==> config.mk <==
export PLATFORM = asap7
export DESIGN_NAME = id_ex_stage_reg
export DESIGN_NICKNAME = d
export VERILOG_FILES = /design/src/rtl/id_ex_stage_reg_pkg.sv /design/src/rtl/id_ex_stage_reg_load_use_detect.sv /design/src/rtl/id_ex_stage_reg.sv
export SDC_FILE = /design/constraint.sdc
export NUM_CORES = 1
export LEC_CHECK = 0
export ABC_AREA = 1
export BUFFER_PORTS_ARGS = -buffer_cell BUFx3_ASAP7_75t_R
export CORE_MARGIN = 1.5
export CORE_UTILIZATION = 33
export CORNER = BC
export CTS_CLUSTER_SIZE = 12
export DETAILED_ROUTE_END_ITERATION = 8
export PLACE_DENSITY = 0.65
export SLEW_MARGIN = 15
export SYNTH_ARGS = -nofsm -noshare
export SYNTH_HDL_FRONTEND = slang
export SYNTH_SLANG_ARGS = --single-unit
==> constraint.sdc <==
# times in ps, capacitances in fF
create_clock -name clk -period 380 [get_ports clk]
set_input_delay 57 -clock clk [delete_from_list [all_inputs] [get_ports clk]]
set_output_delay 57 -clock clk [all_outputs]
set_load 1 [all_outputs]
==> src/rtl/id_ex_stage_reg_pkg.sv <==
// Shared ID/EX definitions: opcodes, ALUOp encodings, the decode control bundle
// and the source-operand usage helpers shared with the forwarding unit.
package id_ex_stage_reg_pkg;

   localparam logic [5:0] OP_RTYPE = 6'd4;
   localparam logic [5:0] OP_ADDIU = 6'd12;
   localparam logic [5:0] OP_SUBIU = 6'd13;
   localparam logic [5:0] OP_SW    = 6'd16;
   localparam logic [5:0] OP_LW    = 6'd17;

   localparam logic [1:0] ALUOP_ISUB = 2'b00;
   localparam logic [1:0] ALUOP_IADD = 2'b01;
   localparam logic [1:0] ALUOP_R    = 2'b10;

   typedef struct packed {
      logic       reg_write;
      logic [1:0] alu_op;
      logic       reg_dst;
      logic       alu_src;
      logic       mem_write;
      logic       mem_read;
      logic       mem_to_reg;
   } ctrl_t;

   localparam ctrl_t BUBBLE = '0;

   function automatic logic rs_used_f(input logic [5:0] op);
      return (op == OP_RTYPE) || (op == OP_ADDIU) || (op == OP_SUBIU) ||
             (op == OP_SW) || (op == OP_LW);
   endfunction

   function automatic logic rt_used_f(input logic [5:0] op);
      return (op == OP_RTYPE) || (op == OP_SW);
   endfunction

endpackage

==> src/rtl/id_ex_stage_reg_load_use_detect.sv <==
// Combinational load-use detector: flags a decode slot that reads the register a load in EX
// is about to write. Zero latency; no flow control of its own.
module load_use_detect
   import id_ex_stage_reg_pkg::*;
#(
   parameter int REG_AW = 5
) (
   input  logic              ex_valid_i,
   input  logic              ex_mem_read_i,
   input  logic [REG_AW-1:0] ex_rt_i,
   input  logic              id_valid_i,
   input  logic [5:0]        id_opcode_i,
   input  logic [REG_AW-1:0] id_rs_i,
   input  logic [REG_AW-1:0] id_rt_i,
   output logic              rs_used_o,
   output logic              rt_used_o,
   output logic              hz_o
);

   logic rs_match;
   logic rt_match;

   assign rs_used_o = rs_used_f(id_opcode_i);
   assign rt_used_o = rt_used_f(id_opcode_i);
   assign rs_match  = rs_used_o && (id_rs_i == ex_rt_i);
   assign rt_match  = rt_used_o && (id_rt_i == ex_rt_i);

   // $zero is never really written, so a load targeting it cannot create a dependency
   assign hz_o = ex_valid_i && ex_mem_read_i && id_valid_i && (ex_rt_i != '0) &&
                 (rs_match || rt_match);

endmodule

==> src/rtl/id_ex_stage_reg.sv <==
// ID/EX pipeline register with load-use bubble insertion; 1-cycle latency, freezes on ex_hold,
// stalls PC/IF-ID combinationally via stall_out. Optional counters under ID_EX_PERF_EN.
module id_ex_stage_reg
   import id_ex_stage_reg_pkg::*;
#(
   parameter int DATA_W = 32,
   parameter int REG_AW = 5
) (
   input  logic              clk,
   input  logic              rst,
   input  logic              id_valid,
   input  logic [5:0]        id_opcode,
   input  logic              id_reg_write,
   input  logic              id_reg_dst,
   input  logic              id_alu_src,
   input  logic              id_mem_write,
   input  logic              id_mem_read,
   input  logic              id_mem_to_reg,
   input  logic [1:0]        id_alu_op,
   input  logic [DATA_W-1:0] id_rs_data,
   input  logic [DATA_W-1:0] id_rt_data,
   input  logic [DATA_W-1:0] id_imm,
   input  logic [REG_AW-1:0] id_rs,
   input  logic [REG_AW-1:0] id_rt,
   input  logic [REG_AW-1:0] id_rd,
   input  logic              flush,
   input  logic              ex_hold,
   output logic              ex_valid,
   output logic              ex_reg_write,
   output logic              ex_reg_dst,
   output logic              ex_alu_src,
   output logic              ex_mem_write,
   output logic              ex_mem_read,
   output logic              ex_mem_to_reg,
   output logic [1:0]        ex_alu_op,
   output logic [DATA_W-1:0] ex_rs_data,
   output logic [DATA_W-1:0] ex_rt_data,
   output logic [DATA_W-1:0] ex_imm,
   output logic [REG_AW-1:0] ex_rs,
   output logic [REG_AW-1:0] ex_rt,
   output logic [REG_AW-1:0] ex_rd,
   output logic              stall_out
`ifdef ID_EX_PERF_EN
   ,
   output logic [31:0]       perf_bubbles,
   output logic [31:0]       perf_flushes
`endif
);

   typedef struct packed {
      logic              valid;
      ctrl_t             ctrl;
      logic [DATA_W-1:0] rs_data;
      logic [DATA_W-1:0] rt_data;
      logic [DATA_W-1:0] imm;
      logic [REG_AW-1:0] rs;
      logic [REG_AW-1:0] rt;
      logic [REG_AW-1:0] rd;
   } stage_t;

   stage_t stage_q;
   stage_t stage_d;
   stage_t id_stage;
   logic   rs_used;
   logic   rt_used;
   logic   hz;

   load_use_detect #(.REG_AW(REG_AW)) u_load_use_detect (
      .ex_valid_i    (stage_q.valid),
      .ex_mem_read_i (stage_q.ctrl.mem_read),
      .ex_rt_i       (stage_q.rt),
      .id_valid_i    (id_valid),
      .id_opcode_i   (id_opcode),
      .id_rs_i       (id_rs),
      .id_rt_i       (id_rt),
      .rs_used_o     (rs_used),
      .rt_used_o     (rt_used),
      .hz_o          (hz)
   );

   assign stall_out = hz || ex_hold;

   always_comb begin
      id_stage.valid           = id_valid;
      id_stage.ctrl.reg_write  = id_reg_write;
      id_stage.ctrl.alu_op     = id_alu_op;
      id_stage.ctrl.reg_dst    = id_reg_dst;
      id_stage.ctrl.alu_src    = id_alu_src;
      id_stage.ctrl.mem_write  = id_mem_write;
      id_stage.ctrl.mem_read   = id_mem_read;
      id_stage.ctrl.mem_to_reg = id_mem_to_reg;
      id_stage.rs_data         = id_rs_data;
      id_stage.rt_data         = id_rt_data;
      id_stage.imm             = id_imm;
      id_stage.rs              = id_rs;
      id_stage.rt              = id_rt;
      id_stage.rd              = id_rd;
      // an empty decode slot must never carry side-effecting control into EX
      if (!id_valid) begin
         id_stage.ctrl = BUBBLE;
      end
   end

   always_comb begin
      stage_d = stage_q;
      if (flush) begin
         stage_d = '0;
      end else if (ex_hold) begin
         stage_d = stage_q;
      end else if (hz) begin
         stage_d = '0;
      end else begin
         stage_d = id_stage;
      end
   end

   always_ff @(posedge clk) begin
      if (rst) begin
         stage_q <= '0;
      end else begin
         stage_q <= stage_d;
      end
   end

   assign ex_valid      = stage_q.valid;
   assign ex_reg_write  = stage_q.ctrl.reg_write;
   assign ex_alu_op     = stage_q.ctrl.alu_op;
   assign ex_reg_dst    = stage_q.ctrl.reg_dst;
   assign ex_alu_src    = stage_q.ctrl.alu_src;
   assign ex_mem_write  = stage_q.ctrl.mem_write;
   assign ex_mem_read   = stage_q.ctrl.mem_read;
   assign ex_mem_to_reg = stage_q.ctrl.mem_to_reg;
   assign ex_rs_data    = stage_q.rs_data;
   assign ex_rt_data    = stage_q.rt_data;
   assign ex_imm        = stage_q.imm;
   assign ex_rs         = stage_q.rs;
   assign ex_rt         = stage_q.rt;
   assign ex_rd         = stage_q.rd;

`ifdef ID_EX_PERF_EN
   logic [31:0] perf_bubbles_q;
   logic [31:0] perf_bubbles_d;
   logic [31:0] perf_flushes_q;
   logic [31:0] perf_flushes_d;
   logic        bubble_load;

   // only count a bubble when it is actually written, not while a hold defers it
   assign bubble_load = hz && !flush && !ex_hold;

   always_comb begin
      perf_bubbles_d = perf_bubbles_q;
      perf_flushes_d = perf_flushes_q;
      if (bubble_load && (perf_bubbles_q != '1)) begin
         perf_bubbles_d = perf_bubbles_q + 32'd1;
      end
      if (flush && (perf_flushes_q != '1)) begin
         perf_flushes_d = perf_flushes_q + 32'd1;
      end
   end

   always_ff @(posedge clk) begin
      if (rst) begin
         perf_bubbles_q <= '0;
         perf_flushes_q <= '0;
      end else begin
         perf_bubbles_q <= perf_bubbles_d;
         perf_flushes_q <= perf_flushes_d;
      end
   end

   assign perf_bubbles = perf_bubbles_q;
   assign perf_flushes = perf_flushes_q;
`endif

endmodule

## Word-level counts from Yosys, hierarchy flattened

Cells that the tools add are included.

- Bits in registers: 120
- Input bits: 130
- Output and inout port bits: 121

- Eq/ne operators: 7
- Muxes and demuxes: 2
- Reduce and logical (&&, ||, !) cells: 15

Operators with widths:

| cell | number |
|---|---|
| two-way mux 120 bit | 1 |
| equality test 6 x 4 -> 1 bit (second input constant) | 2 |
| equality test 6 x 5 -> 1 bit (second input constant) | 2 |
| equality test 5 bit | 2 |
| two-way mux 8 bit | 1 |
| logical OR 1 bit | 7 |
| equality test 6 x 3 -> 1 bit (second input constant) | 1 |
| logical AND 1 bit | 6 |
| nonzero test 5 bit | 1 |
| OR reduction 2 bit | 1 |

## Depth between registers and ports, before layout

Gate-level depths: netlist (run 1).

- Depth after elaboration: 9
- Mapped depth: 11
- Gate-level depth less buffers: 9

## Hierarchy

A second synthesis (run 1) with hierarchy kept.

- Cells, all modules: 568
- Area, all modules: 77.799 um2

By module, submodules not included:

| module | times used | cells each | area each (um2) | sequential area each (um2) |
|---|---|---|---|---|
| id_ex_stage_reg | 1 | 534 | 73.731 | 34.992 |
| load_use_detect | 1 | 34 | 4.068 | 0.000 |

## Worst setup path after synthesis (run 1)

No wires, ideal clock.

- Path kind: input to output
- Start: in id_rt[1]
- End: out stall_out
- Arrival time: 184.9 ps
- Data required time: 323.0 ps
- Setup slack: 138.1 ps
- Cell stages on the path: 9
- Path buffers: 2
- Cell sequence: XOR2x2 -> NAND2x1 -> NOR2x1 -> NAND2x1 -> OAI21x1 -> AOI21x1 -> BUFx3 -> BUFx4f -> INVx1

- Word-level cells in the longest chain between the ends: 5

Ends and longest elaborated chain:

| what | RTL line | source |
|---|---|---|
| from (decl) | id_ex_stage_reg.sv:24 | `input logic [REG_AW-1:0] id_rt,` |
| equality test 5 bit | id_ex_stage_reg_load_use_detect.sv:26 | `assign rt_match = rt_used_o && (id_rt_i == ex_rt_i);` |
| logical AND 1 bit | id_ex_stage_reg_load_use_detect.sv:26 |  |
| logical OR 1 bit | id_ex_stage_reg_load_use_detect.sv:30 | `(rs_match \|\| rt_match);` |
| logical AND 1 bit | id_ex_stage_reg_load_use_detect.sv:29 | `assign hz_o = ex_valid_i && ex_mem_read_i && id_valid_i && (ex_rt_i != '0) &&` |
| logical OR 1 bit | id_ex_stage_reg.sv:81 | `assign stall_out = hz \|\| ex_hold;` |
| to (decl) | id_ex_stage_reg.sv:42 | `output logic stall_out` |

Every way passes these cells.

## Worst setup path in the final report (run 1)

- Start: reg stage_q, in the netlist ex_rt[3]
- End: out stall_out

- Word-level cells in the longest chain between the ends: 5
- Elaborated cells between the ends (all ways): 9
- Classes of those cells: 2 x eq/ne; 7 x reduce/logical

Ends and longest elaborated chain:

| what | RTL line | source |
|---|---|---|
| from (decl) | id_ex_stage_reg.sv:61 | `stage_t stage_q;` |
| from (signal assigned) | id_ex_stage_reg.sv:121 | `stage_q <= stage_d;` |
| equality test 5 bit, on equally long branches | id_ex_stage_reg_load_use_detect.sv:25, id_ex_stage_reg_load_use_detect.sv:26 |  |
| logical AND 1 bit, on equally long branches | id_ex_stage_reg_load_use_detect.sv:25, id_ex_stage_reg_load_use_detect.sv:26 |  |
| logical OR 1 bit | id_ex_stage_reg_load_use_detect.sv:30 |  |
| logical AND 1 bit (*) | id_ex_stage_reg_load_use_detect.sv:29 |  |
| logical OR 1 bit (*) | id_ex_stage_reg.sv:81 |  |

Every way passes the cells marked *; elsewhere a longest branch is shown, timed or not.

==> flow_summary_export.csv, run 1 <==
group,metric,value,unit
timing,rsz0062_at_grt,"no",
cells_and_area,antennaDiodeCount,0,
clock_network,root_buffer,"BUFx4",
clock_network,postCtsResizedCells,0,
logic_synthesis,synth_comb_area_leader,"simple AND/OR/NAND/NOR gates",
worst_setup_path,crit_required,323,ps
clock_network,cts_tree,"built",
placed_design,port_buffers,250,
power,switchingPower,301.6,uW
logic_synthesis,ys_ff_latch,120,
timing,finalHoldViolCount,0,
logic_synthesis,yosysSeqAreaShare,41.83,%
global_route,grt-ovfl-total,0,
clock_network,clock_path_buffers,2,
power,combPwrFrac,13.3,%
power,power.leakage,74.17,nW
timing,tns,0,ps
logic_synthesis,synth_top_area_share,41.83,%
timing,slew-limit-headroom,42.60,%
timing,max_freq,3.569,GHz
logic_synthesis,syn-cell-area,83.65,sq um
cells_and_area,drive_gt1_share,33.08,%
routing,wl_m4,240,um
worst_setup_path,path_buf_inv,2,
routing,avgViaCountPerCell,5.750,
clock_network,path_clk_slew,12,ps
worst_setup_path,cp.arrival,223,ps
status,status,"finished clean",
cells_and_area,syn_to_final_growth,34.71,%
routing,drt_iter0_drc,74,
clock_network,cts_buffers,17,
worst_setup_path,end_kind,"primary output",
timing,tightest_slew,183.7,ps
power,power.share.sequential,37.5,%
timing,period_needed,280.2,ps
flow_run,maxCapViolations,0,
cells_and_area,nFillCells,1343,
worst_setup_path,crit_type,"register to primary output",
global_route,grt_use_total,6.941,%
timing,period_share,73.74,%
clock_network,cts_hold_buf,0,
power,p_int,1.032,mW
worst_setup_path,cpPeakStageDelay,49,ps
die,core,248.6,sq um
power,p_per_area,11840,nW/um^2
routing,first_pass_iters,2,
routing,drt-m2-wl,773,um
logic_synthesis,synth.avg_cell_area,0.1219,sq um
logic_synthesis,synthDistinctLibCells,17,
die,fp.dieW,18.92,um
cells_and_area,utilization,45.32,%
logic_synthesis,synth_fa_ha_area_share,0,%
logic_synthesis,yosys-top-cells-area,"DFFHQNx1, NAND2x1, AOI21x1",
routing,m3_length,831,um
placed_design,dp_cells,1019,
cells_and_area,layoutNonFillerInstCount,1050,
routing,wirelength,2033,um
clock_network,htree_levels,4,
routing,wl_per_cell,1.936,um
routing,route.vias.total,6038,
logic_synthesis,yosysWarningCount,1,
placed_design,dp_hpwl,1569,um
global_route,grt_max_degree,62,
die,row_count,58,
clock_network,cts_sinks,120,
die,pin_count,251,
logic_synthesis,yosys.area_share.simple,28.29,%
power,pwr-share-clk,49.2,%
logic_synthesis,synthXorXnorAreaFrac,1.917,%
placed_design,gp_congestion,0.5294,
logic_synthesis,syn-num-nets,816,
logic_synthesis,synth_cells,686,
global_route,grt_pass1_vias,5766,
worst_setup_path,path_common_cell,"NAND2x1",
worst_setup_path,path_delay_family,"flip-flops",
cells_and_area,nets,1052,
timing,finalMaxSlewViolations,0,
worst_setup_path,critPathMaxFanout,4,
worst_setup_path,critPathLaunchType,"register",
die,start_util,33.64,%
power,ir_drop,3.461,mV
die,chipHeight,18.92,um
power,swShare,22.61,%
hold_path,worstHoldPathType,"input port to register",
global_route,grt_pass1_wl,3169,um
worst_setup_path,critical_path.cell_chain,"XOR2x2, NAND2x1, NOR2x1, NAND2x1, OAI21x1, AOI21x1, INVx1, BUFx3",
worst_setup_path,crit_slowest_cell,"DFFHQNx1",
timing,setup_viol,0,
timing,skew,4.545,ps
routing,drc,0,
die,dieArea,358.0,sq um
logic_synthesis,synth_compound_area_share,17.33,%
clock_network,post-cts-setup-buffer-count,0,
routing,ant_nets,0,
clock_network,worst_skew_pair.late_latency,62,ps
logic_synthesis,synth_area_leader_cell,"DFFHQNx1",
cells by family after synthesis:
logic type                after synthesis
DFF                                   120
buffers and inverters                 166
and+or+nand+nor                       266
xor gates and xnor gates               10
AOI/OAI and AO/OA                     124
power by group through the flow:
stage | logic (mW) | clock network, mW | registers [mW]
finish | 0.178 | 0.657 | 0.500
global route | 0.187 | 0.682 | 0.500
CTS | 0.180 | 0.667 | 0.500
detailed placement | 0.179 | 0 | 0.514
global placement | 0.179 | 0 | 0.513
floorplan | 0.104 | 0 | 0.513
tightest hold or removal path, cell delays in order:
cell     delay (ps)
BUFx3            10
NAND2x1           9
AOI21x1           7
stage by stage:
stage               power [mW]  area [sq um]  hold WS [ps]  setup slack [ps]
global route             1.369         112.7         5.227             87.47
global placement        0.6923         106.4         45.48             131.1
CTS                      1.346         112.7         7.348             95.17
finish                   1.334         112.7         9.186             99.79
detailed placement      0.6927         106.4         45.75             129.5
floorplan               0.6169         83.65         46.69             138.1
layer usage:
| metal | part of all wire (%) | track usage [%] | vias to the layer above |
|---|---|---|---|
| M1 | - | - | 2507 |
| M2 | 38 | 14.56 | 3009 |
| M3 | 41 | 11.66 | 363 |
| M4 | 12 | 4.450 | 159 |
| M5 | 9.3 | 4.005 | 0 |
| M6 | 0 | 0 | 0 |
| M7 | 0 | 0 | - |
placed cells by master, fill, tap and decap left out, types with 2 or more instances in the layout:
cell type    n
BUFx4f       3
BUFx10      16
NAND2x1    244
BUFx2        3
XOR2x2       6
INVx1      124
AND2x2       8
XNOR2x2      4
AOI21x1    122
BUFx24       3
BUFx6f       3
DFFHQNx1   120
NAND3x1      2
BUFx12       4
NOR3x1       3
BUFx3      256
NOR2x1       7
Yosys cell counts:
cell	count
BUFx3	1
NOR2x1	7
NAND3x1	2
AOI21x1	122
OAI21x1	1
DFFHQNx1	120
NAND2x1	244
BUFx2	32
INVx1	124
AOI22x1	1
XOR2x2	6
NOR3x1	3
XNOR2x2	4
OR2x2	1
BUFx4f	9
AND2x2	8
AND5x1	1
area by class of cell:
| class | count | area, sq um | share of cell area [%] |
|---|---|---|---|
| inverters | 124 | 5.424 | 4.814 |
| repair buffers | 259 | 22.83 | 20.26 |
| clock buffers | 30 | 6.182 | 5.487 |
| well taps | 116 | 3.383 | 3.002 |
| clock inverters | 1 | 0.07290 | 0.06470 |
| flip-flops and latches | 120 | 34.99 | 31.06 |
| multi-input cells | 400 | 39.79 | 35.31 |
worst paths after layout:
check,from,endpoint,slack (ps),depth (start not counted)
max reg2reg,ex_rt[3]$_SDFFE_PP0N_,ex_imm[17]$_SDFFE_PP0N_,120,9
min,id_rd[0],ex_rd[0]$_SDFFE_PP0N_,9,3
min reg2reg,ex_rt_data[22]$_SDFFE_PP0N_,ex_rt_data[22]$_SDFFE_PP0N_,46,3
max,ex_rt[3]$_SDFFE_PP0N_,stall_out,100,8
No activity file was read; power rests on OpenSTA's default activity.
==> run 2: changes to the inputs <==
--- a/config.mk
+++ b/config.mk
@@ -12,7 +12,7 @@
 export CORNER = BC
 export CTS_CLUSTER_SIZE = 12
 export DETAILED_ROUTE_END_ITERATION = 8
-export PLACE_DENSITY = 0.65
+export PLACE_DENSITY = 0.67
 export SLEW_MARGIN = 15
 export SYNTH_ARGS = -nofsm -noshare
 export SYNTH_HDL_FRONTEND = slang
==> constraint.sdc (replaced) <==
# times in ps, capacitances in fF
create_clock -name clk -period 230 [get_ports clk]
set_input_delay 34.5 -clock clk [delete_from_list [all_inputs] [get_ports clk]]
set_output_delay 34.5 -clock clk [all_outputs]
set_load 1 [all_outputs]
==> run 2 against run 1 <==
  * The run now ends with negative setup slack unresolved
  * Setup slack worse by 130 ps
  * Routed wire length is 12% higher
  * Via count increased by 18%
  * Utilization up 7.7 points
  * Cell count increased by 23%
  * First-iteration DRC count decreased by 4.1%
  * Sequential share of layout area fell by 4.5 points
  * Count of clock-buffer cells in the layout shrank 1
  * Non-clock buffer count is 242 higher
  * Worst hold slack worse by 7.2 ps
  * Clock power grew 67%
  * Register-to-register slack worse by 120 ps
  * Largest power group unchanged
  * Highest routed layer unchanged
==> flow_summary_export.csv, run 2 (synthesized netlist as in run 1, its figures left out) <==
group,metric,value,unit
status,status,"finished, violations left",
timing,finalHoldViolCount,0,
timing,slew-limit-headroom,62.46,%
clock_network,cts_tree,"built",
routing,wl_per_cell,1.757,um
die,start_util,33.64,%
power,p_per_area,17590,nW/um^2
cells_and_area,antennaDiodeCount,0,
clock_network,htree_levels,4,
die,row_count,58,
power,ir_drop,5.470,mV
worst_setup_path,critPathMaxFanout,4,
timing,rsz0062_at_grt,"yes",
global_route,grt_pass1_vias,6991,
placed_design,port_buffers,250,
worst_setup_path,critical_path.cell_chain,"XOR2x2, NAND2x1, NOR2x1, NAND2x1, OAI21x1, AOI21x1, BUFx6f, INVx2, BUFx3",
timing,tightest_slew,120.1,ps
placed_design,dp_cells,1031,
placed_design,gp_congestion,0.5300,
routing,wl_m4,239,um
worst_setup_path,crit_slowest_cell,"DFFHQNx1",
routing,drt_iter0_drc,71,
timing,skew,6.363,ps
routing,ant_nets,0,
worst_setup_path,cp.arrival,221,ps
routing,route.vias.total,7135,
global_route,grt-ovfl-total,0,
worst_setup_path,end_kind,"primary output",
routing,m3_length,1015,um
cells_and_area,nFillCells,1233,
clock_network,cts_buffers,17,
worst_setup_path,path_common_cell,"NAND2x1",
die,core,248.6,sq um
routing,avgViaCountPerCell,5.527,
timing,period_needed,255.4,ps
cells_and_area,syn_to_final_growth,57.57,%
hold_path,worstHoldPathType,"input port to register",
timing,finalWorstSetupSlack,-25.43,ps
routing,first_pass_iters,4,
worst_setup_path,path_delay_family,"flip-flops",
clock_network,path_clk_slew,11,ps
die,chipHeight,18.92,um
cells_and_area,mostFrequentLayoutCells,"BUFx3, NAND2x1, BUFx2",
routing,drt-m2-wl,893,um
die,fp.dieW,18.92,um
placed_design,dp_hpwl,1625,um
cells_and_area,layout_commonest_cell,"BUFx3",
worst_setup_path,crit_type,"register to primary output",
power,power.leakage,86.84,nW
worst_setup_path,critPathLaunchType,"register",
die,dieArea,358.0,sq um
cells_and_area,utilization,53.01,%
worst_setup_path,cpPeakStageDelay,47,ps
cells_and_area,layoutNonFillerInstCount,1291,
cells_and_area,drive_gt1_share,46.89,%
timing,setup_viol,2,
global_route,grt_use_total,7.666,%
status,violations,"negative setup slack",
clock_network,cts_sinks,120,
worst_setup_path,path_buf_inv,3,
die,pin_count,251,
clock_network,clock_path_buffers,2,
cells_and_area,nets,1294,
clock_network,worst_skew_pair.late_latency,63,ps
routing,drc,0,
global_route,grt_max_degree,44,
worst_setup_path,crit_required,196,ps
timing,finalMaxSlewViolations,0,
routing,wirelength,2268,um
timing,max_freq,3.915,GHz
global_route,grt_pass1_wl,3585,um
clock_network,root_buffer,"BUFx4",
flow_run,maxCapViolations,0,
timing,period_share,111.1,%
==> run 2: cell count changes in the layout (fill, tap and decap cells not counted), sizes merged <==
| cell | previous run | this run |
|---|---|---|
| BUF | 289 | 530 |
==> run 2: worst register-to-register path, stage delays in order (launching register included) <==
cell and delay (ps):
DFFHQNx1 47, XOR2x2 24, NAND2x1 9, NOR2x1 10, NAND2x1 12, OAI21x1 10, AOI21x1 13, BUFx3 16
BUFx3 13, BUFx12f 15, BUFx6f 23, NAND2x1 14, AOI21x1 9
==> run 2: worst paths after layout <==
kind,start,endpoint,slack [ps],cells past startpoint
hold reg to reg,ex_alu_src$_SDFFE_PP0N_,ex_alu_src$_SDFFE_PP0N_,46,3
setup reg to reg,ex_rt[2]$_SDFFE_PP0N_,ex_alu_src$_SDFFE_PP0N_,-0.8,12
setup / recovery,ex_rt[2]$_SDFFE_PP0N_,stall_out,-25,9
hold / removal,id_mem_to_reg,ex_mem_to_reg$_SDFFE_PP0N_,2,4
==> run 2: power by group <==
part | internal, mW | total (mW) | switching, mW
sequential | 0.818 | 0.825 | 0.00744
combinational | 0.211 | 0.395 | 0.184
clock | 0.763 | 1.10 | 0.335
==> run 2: cell type report <==
type                            instances  area [sq um]  area share [%]
Clock inverter                          1       0.07290         0.05531
Tap cell                              116         3.383           2.566
Inverter                              124         5.438           4.126
Clock buffer                           29         6.226           4.723
Sequential cell                       120         34.99           26.55
Timing Repair Buffer                  501         41.90           31.79
Multi-Input combinational cell        400         39.79           30.19
==> run 2: timing repair <==
item,CTS,global route
setup buffers,5,1
endpoints found under the hold margin,119,10
resized for setup,1,14
hold buffers,214,10
setup endpoints to repair,1,32
pin swaps,6,3
==> run 2: through the flow <==
| step | TNS, ps | setup slack (ps) | instance area [sq um] | power (mW) | hold WS [ps] |
|---|---|---|---|---|---|
| 6_report | -26.26 | -25.43 | 131.8 | 2.319 | 1.959 |
| 5_1_grt | -364.7 | -34.72 | 131.8 | 2.377 | -0.2014 |
| 4_1_cts | -25.29 | -25.29 | 130.2 | 2.325 | -1.319 |
| 3_5_place_dp | 0 | 19.57 | 107.9 | 1.150 | 45.72 |
| 3_3_place_gp | 0 | 22.66 | 107.9 | 1.150 | 45.42 |
| 2_1_floorplan | 0 | 19.27 | 83.65 | 1.019 | 39.28 |
==> run 2: routing by layer <==
layer	share of wire [%]	up-vias	track usage, %
M6	0	0	0
M5	5.3	0	2.766
M1	-	2990	-
M4	11	130	4.160
M7	0	-	0
M2	39	3609	16.77
M3	45	406	14.10
